<file path="config.mk">
export PLATFORM = asap7
export DESIGN_NAME = fetch_sequencer
export DESIGN_NICKNAME = d
export VERILOG_FILES = /design/src/rtl/fetch_sequencer.sv
export SDC_FILE = /design/constraint.sdc
export NUM_CORES = 1
export LEC_CHECK = 0
export CORE_AREA = 1 1 5.1 5.3
export CORNER = BC
export CTS_CLUSTER_DIAMETER = 10
export DETAILED_ROUTE_END_ITERATION = 12
export DIE_AREA = 0 0 6.1 6.3
export DONT_BUFFER_PORTS = 1
export PLACE_DENSITY = 0.65
export SYNTH_ARGS = -nofsm -noshare
export SYNTH_HDL_FRONTEND = slang
export SYNTH_SLANG_ARGS = --single-unit
</file>
<file path="constraint.sdc">
# times in ps, capacitances in fF
create_clock -name clock -period 295 [get_ports clock]
set_input_delay 14.75 -clock clock [delete_from_list [all_inputs] [get_ports clock]]
set_output_delay 14.75 -clock clock [all_outputs]
set_load 3 [all_outputs]
</file>
<file path="src/rtl/fetch_sequencer.sv">
// ----------------------------------------------------------------------------
// fetch_sequencer
//
// Control sequencer for instruction fetch and jump.
//
// A fetch drives PC onto the address bus, captures PC+1 into INC, holds a
// memory read for MEM_WAIT cycles, latches the instruction, and then moves
// INC back into PC. A jump moves register J into PC. Every sequence ends
// with a single DONE cycle and then returns to IDLE.
//
// Parameters
//   MEM_WAIT   cycles the memory read is held before the instruction latch
//              (legal range 1..15)
//
// Ports
//   clock      system clock, rising edge active
//   reset      synchronous, active-low reset
//   fetch_req  fetch the instruction at PC and advance PC by one
//   jump_req   transfer register J into PC (wins over fetch_req)
//   sel_pc     PC drives the address bus
//   sel_j      J drives the address bus
//   sel_inc    INC drives the address bus
//   mem_read   memory drives the data bus
//   ld_inst    instruction register load strobe
//   ld_inc     INC register load strobe
//   ld_pc      PC load strobe from the address bus
//   busy       high in every state except IDLE
//   done       one-cycle pulse at the end of a sequence
// ----------------------------------------------------------------------------
module fetch_sequencer #(
    parameter int unsigned MEM_WAIT = 2
) (
    input  logic clock,
    input  logic reset,
    input  logic fetch_req,
    input  logic jump_req,
    output logic sel_pc,
    output logic sel_j,
    output logic sel_inc,
    output logic mem_read,
    output logic ld_inst,
    output logic ld_inc,
    output logic ld_pc,
    output logic busy,
    output logic done
);

    typedef enum logic [2:0] {
        IDLE    = 3'd0,
        F_ADDR  = 3'd1,
        F_READ  = 3'd2,
        F_LATCH = 3'd3,
        F_INC   = 3'd4,
        J_XFER  = 3'd5,
        DONE    = 3'd6
    } state_t;

    localparam logic [3:0] WAIT_LOAD = 4'(MEM_WAIT - 1);

    state_t     state;
    logic [3:0] wait_cnt;

    // State register and wait counter are the only storage; outputs below
    // are pure decodes of the state so requests never reach them directly.
    always_ff @(posedge clock) begin
        if (!reset) begin
            state    <= IDLE;
            wait_cnt <= '0;
        end else begin
            case (state)
                IDLE: begin
                    // Jump has priority; a simultaneous fetch is dropped.
                    if (jump_req) begin
                        state <= J_XFER;
                    end else if (fetch_req) begin
                        state <= F_ADDR;
                    end
                end
                F_ADDR: begin
                    wait_cnt <= WAIT_LOAD;
                    state    <= F_READ;
                end
                F_READ: begin
                    // Leaving on the zero count makes F_READ last MEM_WAIT cycles.
                    if (wait_cnt == '0) begin
                        state <= F_LATCH;
                    end else begin
                        wait_cnt <= wait_cnt - 4'd1;
                    end
                end
                F_LATCH: state <= F_INC;
                F_INC:   state <= DONE;
                J_XFER:  state <= DONE;
                DONE:    state <= IDLE;
                default: begin
                    state    <= IDLE;
                    wait_cnt <= '0;
                end
            endcase
        end
    end

    always_comb begin
        sel_pc   = 1'b0;
        sel_j    = 1'b0;
        sel_inc  = 1'b0;
        mem_read = 1'b0;
        ld_inst  = 1'b0;
        ld_inc   = 1'b0;
        ld_pc    = 1'b0;
        busy     = 1'b0;
        done     = 1'b0;
        case (state)
            F_ADDR: begin
                sel_pc = 1'b1;
                ld_inc = 1'b1;
                busy   = 1'b1;
            end
            F_READ: begin
                sel_pc   = 1'b1;
                mem_read = 1'b1;
                busy     = 1'b1;
            end
            F_LATCH: begin
                sel_pc   = 1'b1;
                mem_read = 1'b1;
                ld_inst  = 1'b1;
                busy     = 1'b1;
            end
            F_INC: begin
                sel_inc = 1'b1;
                ld_pc   = 1'b1;
                busy    = 1'b1;
            end
            J_XFER: begin
                sel_j = 1'b1;
                ld_pc = 1'b1;
                busy  = 1'b1;
            end
            DONE: begin
                done = 1'b1;
                busy = 1'b1;
            end
            default: ;
        endcase
    end

endmodule
</file>
Word level (Yosys, flattened, before mapping)

Cells that the tools add are included.

Register bits: 7
Bits in latches: 0
Memory bits (writable): 0
ROM bits: 0
Output and inout bits: 9
Memories: 0

Add/subtract/negate cells: 1
$mul: 0
Div/mod/pow operators: 0
Magnitude comparators: 0
Equality and inequality tests: 9
Shift-type cells: 0
Mux-type cells: 15
Bitwise gates (word level): 1
Reduce and logical (&&, ||, !) cells: 9

Operators with widths:

| operator            | number |
|---|---|
| $pmux 3 s5          | 1 |
| $pmux 4 s3          | 1 |
| $eq 3x3->1 const B  | 3 |
| $mux 1              | 9 |
| $mux 3              | 3 |
| $eq 3x2->1 const B  | 2 |
| $reduce_or 6->1     | 1 |
| $reduce_or 5->1     | 1 |
| $logic_not 4->1     | 1 |
| $mux 4              | 1 |
| $ne 2x2->1 const B  | 2 |
| $reduce_and 2->1    | 2 |
| $reduce_or 2->1     | 2 |
| $sub 4x1->4 const B | 1 |
| $eq 3x1->1 const B  | 1 |
| $logic_not 3->1     | 1 |
| $ne 3x3->1 const B  | 1 |
| $reduce_or 3->1     | 1 |
| $not 1->1           | 1 |

Logic depth before layout (Yosys ltp)

Gate-level depths: netlist of run 1.

Word-level depth: 4
Gate-level depth with buffers: 5

Worst setup path after synthesis of run 1

OpenSTA, ideal clock, no wires.

Kind: reg2reg
From: register state[0]
To: register wait_cnt[0]
Setup time: 10.1 ps
Arrival: 134.6 ps
Data required time: 284.9 ps
Slack: 150.3 ps
Cell stages (with the launch flop): 6
Path buffers: 1
Cell sequence: DFFHQNx1 > BUFx6f > NAND2x2 > OR3x2 > AO221x1 > OA211x2

Cells in the longest elaborated chain, start to end: 4
Elaborated cells between the ends (all ways): 12
Those cells by class: eq/ne: 7; mux: 1; bitwise: 1; reduce/logical: 3

Ends and longest elaborated chain:

| element                                                                 | line | RTL |
|---|---|---|
| start: declaration                                                      | 60   | `state_t state;` |
| start signal: assignment                                                | 67   | `state <= IDLE;` |
| start signal: assignment                                                | 74   | `state <= J_XFER;` |
| start signal: assignment                                                | 76   | `state <= F_ADDR;` |
| parallel branches: the longest is 4 deep, another holds $reduce_or 5->1 | -    |  |
| end signal: assignment                                                  | 88   | `wait_cnt <= wait_cnt - 4'd1;` |
| end: declaration                                                        | 61   | `logic [3:0] wait_cnt;` |

Parallel ways; which one is timed is not known.
A chain may end at the register's enable or synchronous reset.

Final worst setup path of run 1

From: register state[0]
To: output busy

Cells in the longest elaborated chain, start to end: 3
Elaborated cells between the ends (all ways): 8
Those cells by class: eq/ne: 6; mux: 1; reduce/logical: 1

Ends and longest elaborated chain:

| element                              | line | RTL |
|---|---|---|
| $eq 3x3->1 (tied with other cells)   | 113  | `case (state)` |
| $reduce_or 6->1 (no source line) (*) | -    |  |
| $mux 1 (*)                           | 113  |  |
| end: declaration                     | 44   | `output logic busy,` |

Every way passes the cells marked *; elsewhere a longest branch is shown, timed or not.

==> flow_summary.yaml, run 1 <==
outcome:
  status: "finished clean"
sta:
  slew_headroom: 0.794
  skew_ps: 1.28
  finalSetupViolCount: 0
  timing.hold.ws_ps: 5.94
  hold_viol_final: 0
  setup_tns_ps: 0
  fin_crit_sh: 0.580
  slew_violations: 0
  clock.fmax_mhz: 5850
  worstMarginPinSlew_ps: 65.8
  rsz0062_at_grt: "false"
  finalCriticalPeriod_ps: 171
synth:
  yosys_most_used_dff: "DFFHQNx1"
  async_reset_ff_frac: 0
  synth_warnings: 1
  yosysSeqAreaShare: 0.313
  syn-instance-count: 54
  ys_ff_latch: 7
  synth_cell_types: 21
  syn_area_per_cell_um2: 0.121
  syn-num-nets: 58
  syn-cell-area_um2: 6.52
global_routing:
  grt.total_usage: 0.0448
  grt_pass1_vias: 507
  grt_max_degree: 12
  grt-ovfl-total: 0
  grt_first_pass_wirelength_um: 208
floorplanning:
  ios: 13
  initial_core_util: 0.397
  fp.dieH_um: 6.30
  core_um2: 16.4
  die_area_um2: 38.4
  rows: 15
  die_x_um: 6.10
detailed_routing:
  wl_per_cell_um: 1.47
  antenna_left: 0
  wirelength_um: 125
  first_pass_iters: 3
  vias: 479
  vias_per_cell: 5.64
  route.detailed.drc: 0
  detail_route.iter0.violations: 11
clock_tree:
  ctsRootBufferMaster: "BUFx2"
  cts_tree: "built"
  clkTransAtPathRegs_ps: 11
  htreeDepth: 1
  numCtsBuffers: 3
  cts_setup_buffers: 0
  clockBufferDepth: 2
  clk_latency_ps: 27
  cts.sinks: 7
setup_path:
  worstPathCellList: "INVx1 -> OR2x2 -> OA21x2"
  end_kind: "output port"
  cpLargestDelayFamily: "flip-flops"
  cp_max_fo: 10
  critPathMaxStageDelay_ps: 61
  startpoint_type: "flop"
  critPathKind: "reg2out"
  cp_num_buf_inv: 1
  crit_slowest_cell: "DFFHQNx1"
  crit_required_ps: 280
  arrival_ps: 156
placed_design:
  gp_congestion: 0.550
  postPlaceCellArea_um2: 6.88
  dp_hpwl_um: 92
  portBuffers: 0
pwr:
  total_power_uw: 169
  power_density_nw_per_um2: 23300
  vdd.ir_drop.worst_mv: 2.75
  p_leak_uw: 0.00413
flow_run:
  timing.max_cap.violations: 0
finish:
  layout.nets: 60
  fin_util: 0.442
  drive_gt1_frac: 0.327
  fillers: 94
  diodes: 0
  syn_to_final_growth_pct: 11.2
  final-seq-area_um2: 2.04
  fin_area_um2: 7.25
  multi_input_area_um2: 3.66
hold_path:
  hold_path_class: "in2reg"
[cells in the mapped netlist (2+ instances only)]
master	n	area, um2
BUFx6f	3	0.437
AND2x2	3	0.262
AND5x1	2	0.233
AO32x1	2	0.233
AND3x1	5	0.437
NOR2x1	2	0.175
AO21x1	2	0.175
AO221x1	2	0.292
OA211x2	2	0.233
DFFHQNx1	7	2.04
OA21x2	3	0.306
INVx1	7	0.306
NAND2x1	2	0.175
OR2x2	2	0.175
AND4x1	4	0.408
[layout by cell type (no fill, tap or decap), types with 3 or more instances in the layout]
master and n:
BUFx2 5, OA21x2 3, AND4x1 4, AND2x2 3
DFFHQNx1 7, INVx1 7, AND3x1 5
[cell type report]
class | count | share of cell area
inverter | 7 | 0.0423
tap | 30 | 0.121
clock buffer | 4 | 0.0402
multi-input combinational | 36 | 0.505
sequential | 7 | 0.282
timing repair buffer | 1 | 0.0101
[per-layer routing]
layer / track usage / vias to the layer above / wire length, um
M1: - / 198 / -
M2: 0.0880 / 244 / 49
M3: 0.0740 / 31 / 52
M4: 0.0218 / 6 / 13
M5: 0.0403 / 0 / 8
M6: 0 / 0 / 0
M7: 0 / - / 0
[state kept, by name (all words and copies together) (netlist names)]
register and flops:
wait_cnt 4, state 3
[final timing paths]
check / from / endpoint / slack, ps / depth (start not counted)
worst max-delay path: state[0]$_SDFFE_PN0P_ / busy / 124 / 3
worst max register to register: state[0]$_SDFFE_PN0P_ / state[0]$_SDFFE_PN0P_ / 135 / 4
worst min register to register: wait_cnt[3]$_SDFFE_PN0P_ / wait_cnt[3]$_SDFFE_PN0P_ / 43 / 2
worst min-delay path: reset / state[2]$_SDFFE_PN0P_ / 6 / 2
[power by group]
group	switching, uW	leakage (uW)	internal [uW]
sequential	15.9	0.00114	47.8
combinational	39.6	0.00282	34.2
clock	13.6	0.000174	17.9
total	69.1	0.00413	99.8
[what timing repair did]
item	4_1_cts	5_1_grt
endpoints found under the setup margin	0	0
gates resized for setup	0	0
endpoints found under the hold margin	7	0
hold buffers	1	0
[logic make-up after synthesis]
logic type             Yosys count  synth area share
DFF                              7             0.313
buffers and inverters           11             0.125
and+or+nand+nor                 24             0.356
AOI/OAI and AO/OA               12             0.206
[through the flow]
step	worst slack (ps)	instances
final	124	85
after global routing	120	85
after CTS	124	85
after detailed placement	131	80
after global placement	132	80
after floorplan	150	54
(Power assumes the default switching activity.)
==> run 2: changes to the inputs <==
Settings changed: PLACE_DENSITY 0.65 to 0.67.
Clock period 295 ps to 150 ps, I/O delays scaled along.
==> run 2 against run 1 <==
  * The run now ends with setup timing unresolved
  * Hold slack got worse by 4.2 ps
  * First-iteration DRC count decreased by 9.1%
  * Clock skew increased by 0.12 ps
  * Sequential share of layout area decreased by 4.7 points
  * Global-route usage increased by 0.71 points
  * Combinational power increased to 3.0 times the previous value
  * Die area unchanged
  * Register-to-register slack got worse by 140 ps
  * Sequential cell count unchanged
  * Sequential power increased by 79%
  * Cell count increased by 20%
==> flow_summary.yaml, run 2 (synthesized netlist as in run 1, its figures left out) <==
placed_design:
  postPlaceCellArea_um2: 7.99
  portBuffers: 0
  gp_congestion: 0.556
  dp_hpwl_um: 105
detailed_routing:
  wirelength_um: 148
  wl_per_cell_um: 1.45
  vias: 564
  first_pass_iters: 3
  route.detailed.drc: 0
  detail_route.iter0.violations: 10
  antenna_left: 0
  vias_per_cell: 5.53
floorplanning:
  die_x_um: 6.10
  ios: 13
  core_um2: 16.4
  die_area_um2: 38.4
  rows: 15
  initial_core_util: 0.397
  fp.dieH_um: 6.30
outcome:
  violations: "setup timing"
  status: "complete, but fails checks"
pwr:
  total_power_uw: 400
  p_leak_uw: 0.00603
  vdd.ir_drop.worst_mv: 8.10
  power_density_nw_per_um2: 44900
sta:
  fin_crit_sh: 1.01
  worst_slack_ps: -1.53
  setup_tns_ps: -3.35
  finalCriticalPeriod_ps: 152
  slew_headroom: 0.910
  clock.fmax_mhz: 6600
  rsz0062_at_grt: "true"
  finalSetupViolCount: 4
  worstMarginPinSlew_ps: 28.9
  timing.hold.ws_ps: 1.78
  slew_violations: 0
  skew_ps: 1.40
  hold_viol_final: 0
finish:
  multi_input_area_um2: 3.70
  fillers: 89
  drive_gt1_frac: 0.569
  regMostFlops: "wait_cnt"
  diodes: 0
  top_regs: "wait_cnt x4, state x3"
  mostFrequentLayoutCell: "BUFx3"
  final_cell_mix: "BUFx3 (12), BUFx2 (8), INVx1 (7)"
  fin_area_um2: 8.89
  layout.nets: 77
  largest_reg_flops: 4
  syn_to_final_growth_pct: 36.5
  final-seq-area_um2: 2.08
global_routing:
  grtUsagem3: 0.0968
  grt_first_pass_wirelength_um: 241
  grt-ovfl-total: 0
  grt-busiest-layer: "M3"
  grt.total_usage: 0.0520
  grt_util_m4: 0.0218
  grt_max_degree: 9
  grt_pass1_vias: 595
  use_m2: 0.0955
clock_tree:
  numCtsBuffers: 3
  clk_latency_ps: 28
  ctsRootBufferMaster: "BUFx2"
  htreeDepth: 1
  clkTransAtPathRegs_ps: 11
  cts_tree: "built"
  clockBufferDepth: 2
  cts.sinks: 7
setup_path:
  end_kind: "flop"
  startpoint_type: "flop"
  crit_required_ps: 176
  arrival_ps: 178
  critPathKind: "reg2reg"
  cp_max_fo: 5
flow_run:
  timing.max_cap.violations: 0
hold_path:
  hold_path_class: "in2reg"
==> run 2: cell types whose count changed in the layout (fill, tap and decap cells not counted) <==
cell / previous run / this run
AND3x1: 5 / 2
AND3x2: 0 / 3
BUFx2: 5 / 8
BUFx3: 0 / 12
BUFx6f: 0 / 2
DFFHQNx1: 7 / 4
DFFHQNx2: 0 / 3
==> run 2: stage by stage <==
stage | setup slack (ps) | cells | utilization
2_1_floorplan | 5.33 | 54 | -
3_3_place_gp | -3.52 | 92 | 0.487
3_5_place_dp | -2.76 | 92 | 0.487
4_1_cts | -0.456 | 101 | 0.536
5_1_grt | -4.90 | 102 | 0.542
6_report | -1.53 | 102 | 0.542
==> run 2: path summary, 6_finish.rpt <==
check | from | to | slack (ps) | cells after the start
max | state[2]$_SDFFE_PN0P_ | wait_cnt[0]$_SDFFE_PN0P_ | -2 | 5
min | jump_req | state[2]$_SDFFE_PN0P_ | 2 | 2
max reg2reg | state[2]$_SDFFE_PN0P_ | wait_cnt[0]$_SDFFE_PN0P_ | -2 | 5
min reg2reg | wait_cnt[3]$_SDFFE_PN0P_ | wait_cnt[3]$_SDFFE_PN0P_ | 43 | 2
==> run 2: timing repair <==
item,CTS,global route
cloned,0,0
resized for setup,4,2
setup buffers,2,0
hold endpoints to repair,7,1
setup endpoints to repair,4,10
pin swaps,0,5
hold buffers,3,1
==> run 2: area by class of cell <==
| type | count | area share |
|---|---|---|
| Clock buffer | 4 | 0.0328 |
| Inverter | 7 | 0.0344 |
| Multi-Input combinational cell | 36 | 0.416 |
| Sequential cell | 7 | 0.234 |
| Tap cell | 30 | 0.0984 |
| Timing Repair Buffer | 18 | 0.184 |
==> run 2: worst max-delay path: stages (launching register included) <==
cell and delay [ps]:
DFFHQNx2 47, BUFx6f 17, OR2x2 17, AO21x2 22, AO221x1 22, OA211x2 25
==> run 2: power breakdown <==
part	total, uW	switching [uW]	internal [uW]
registers	114	17.2	96.3
clock network	63.0	27.8	35.2
logic	223	106	117
==> run 2: metal layers <==
metal  wire length (um)  vias up
M3                   69       38
M2                   51      287
M1                    -      232
M5                   10        0
M7                    0        -
M6                    0        0
M4                   16        7
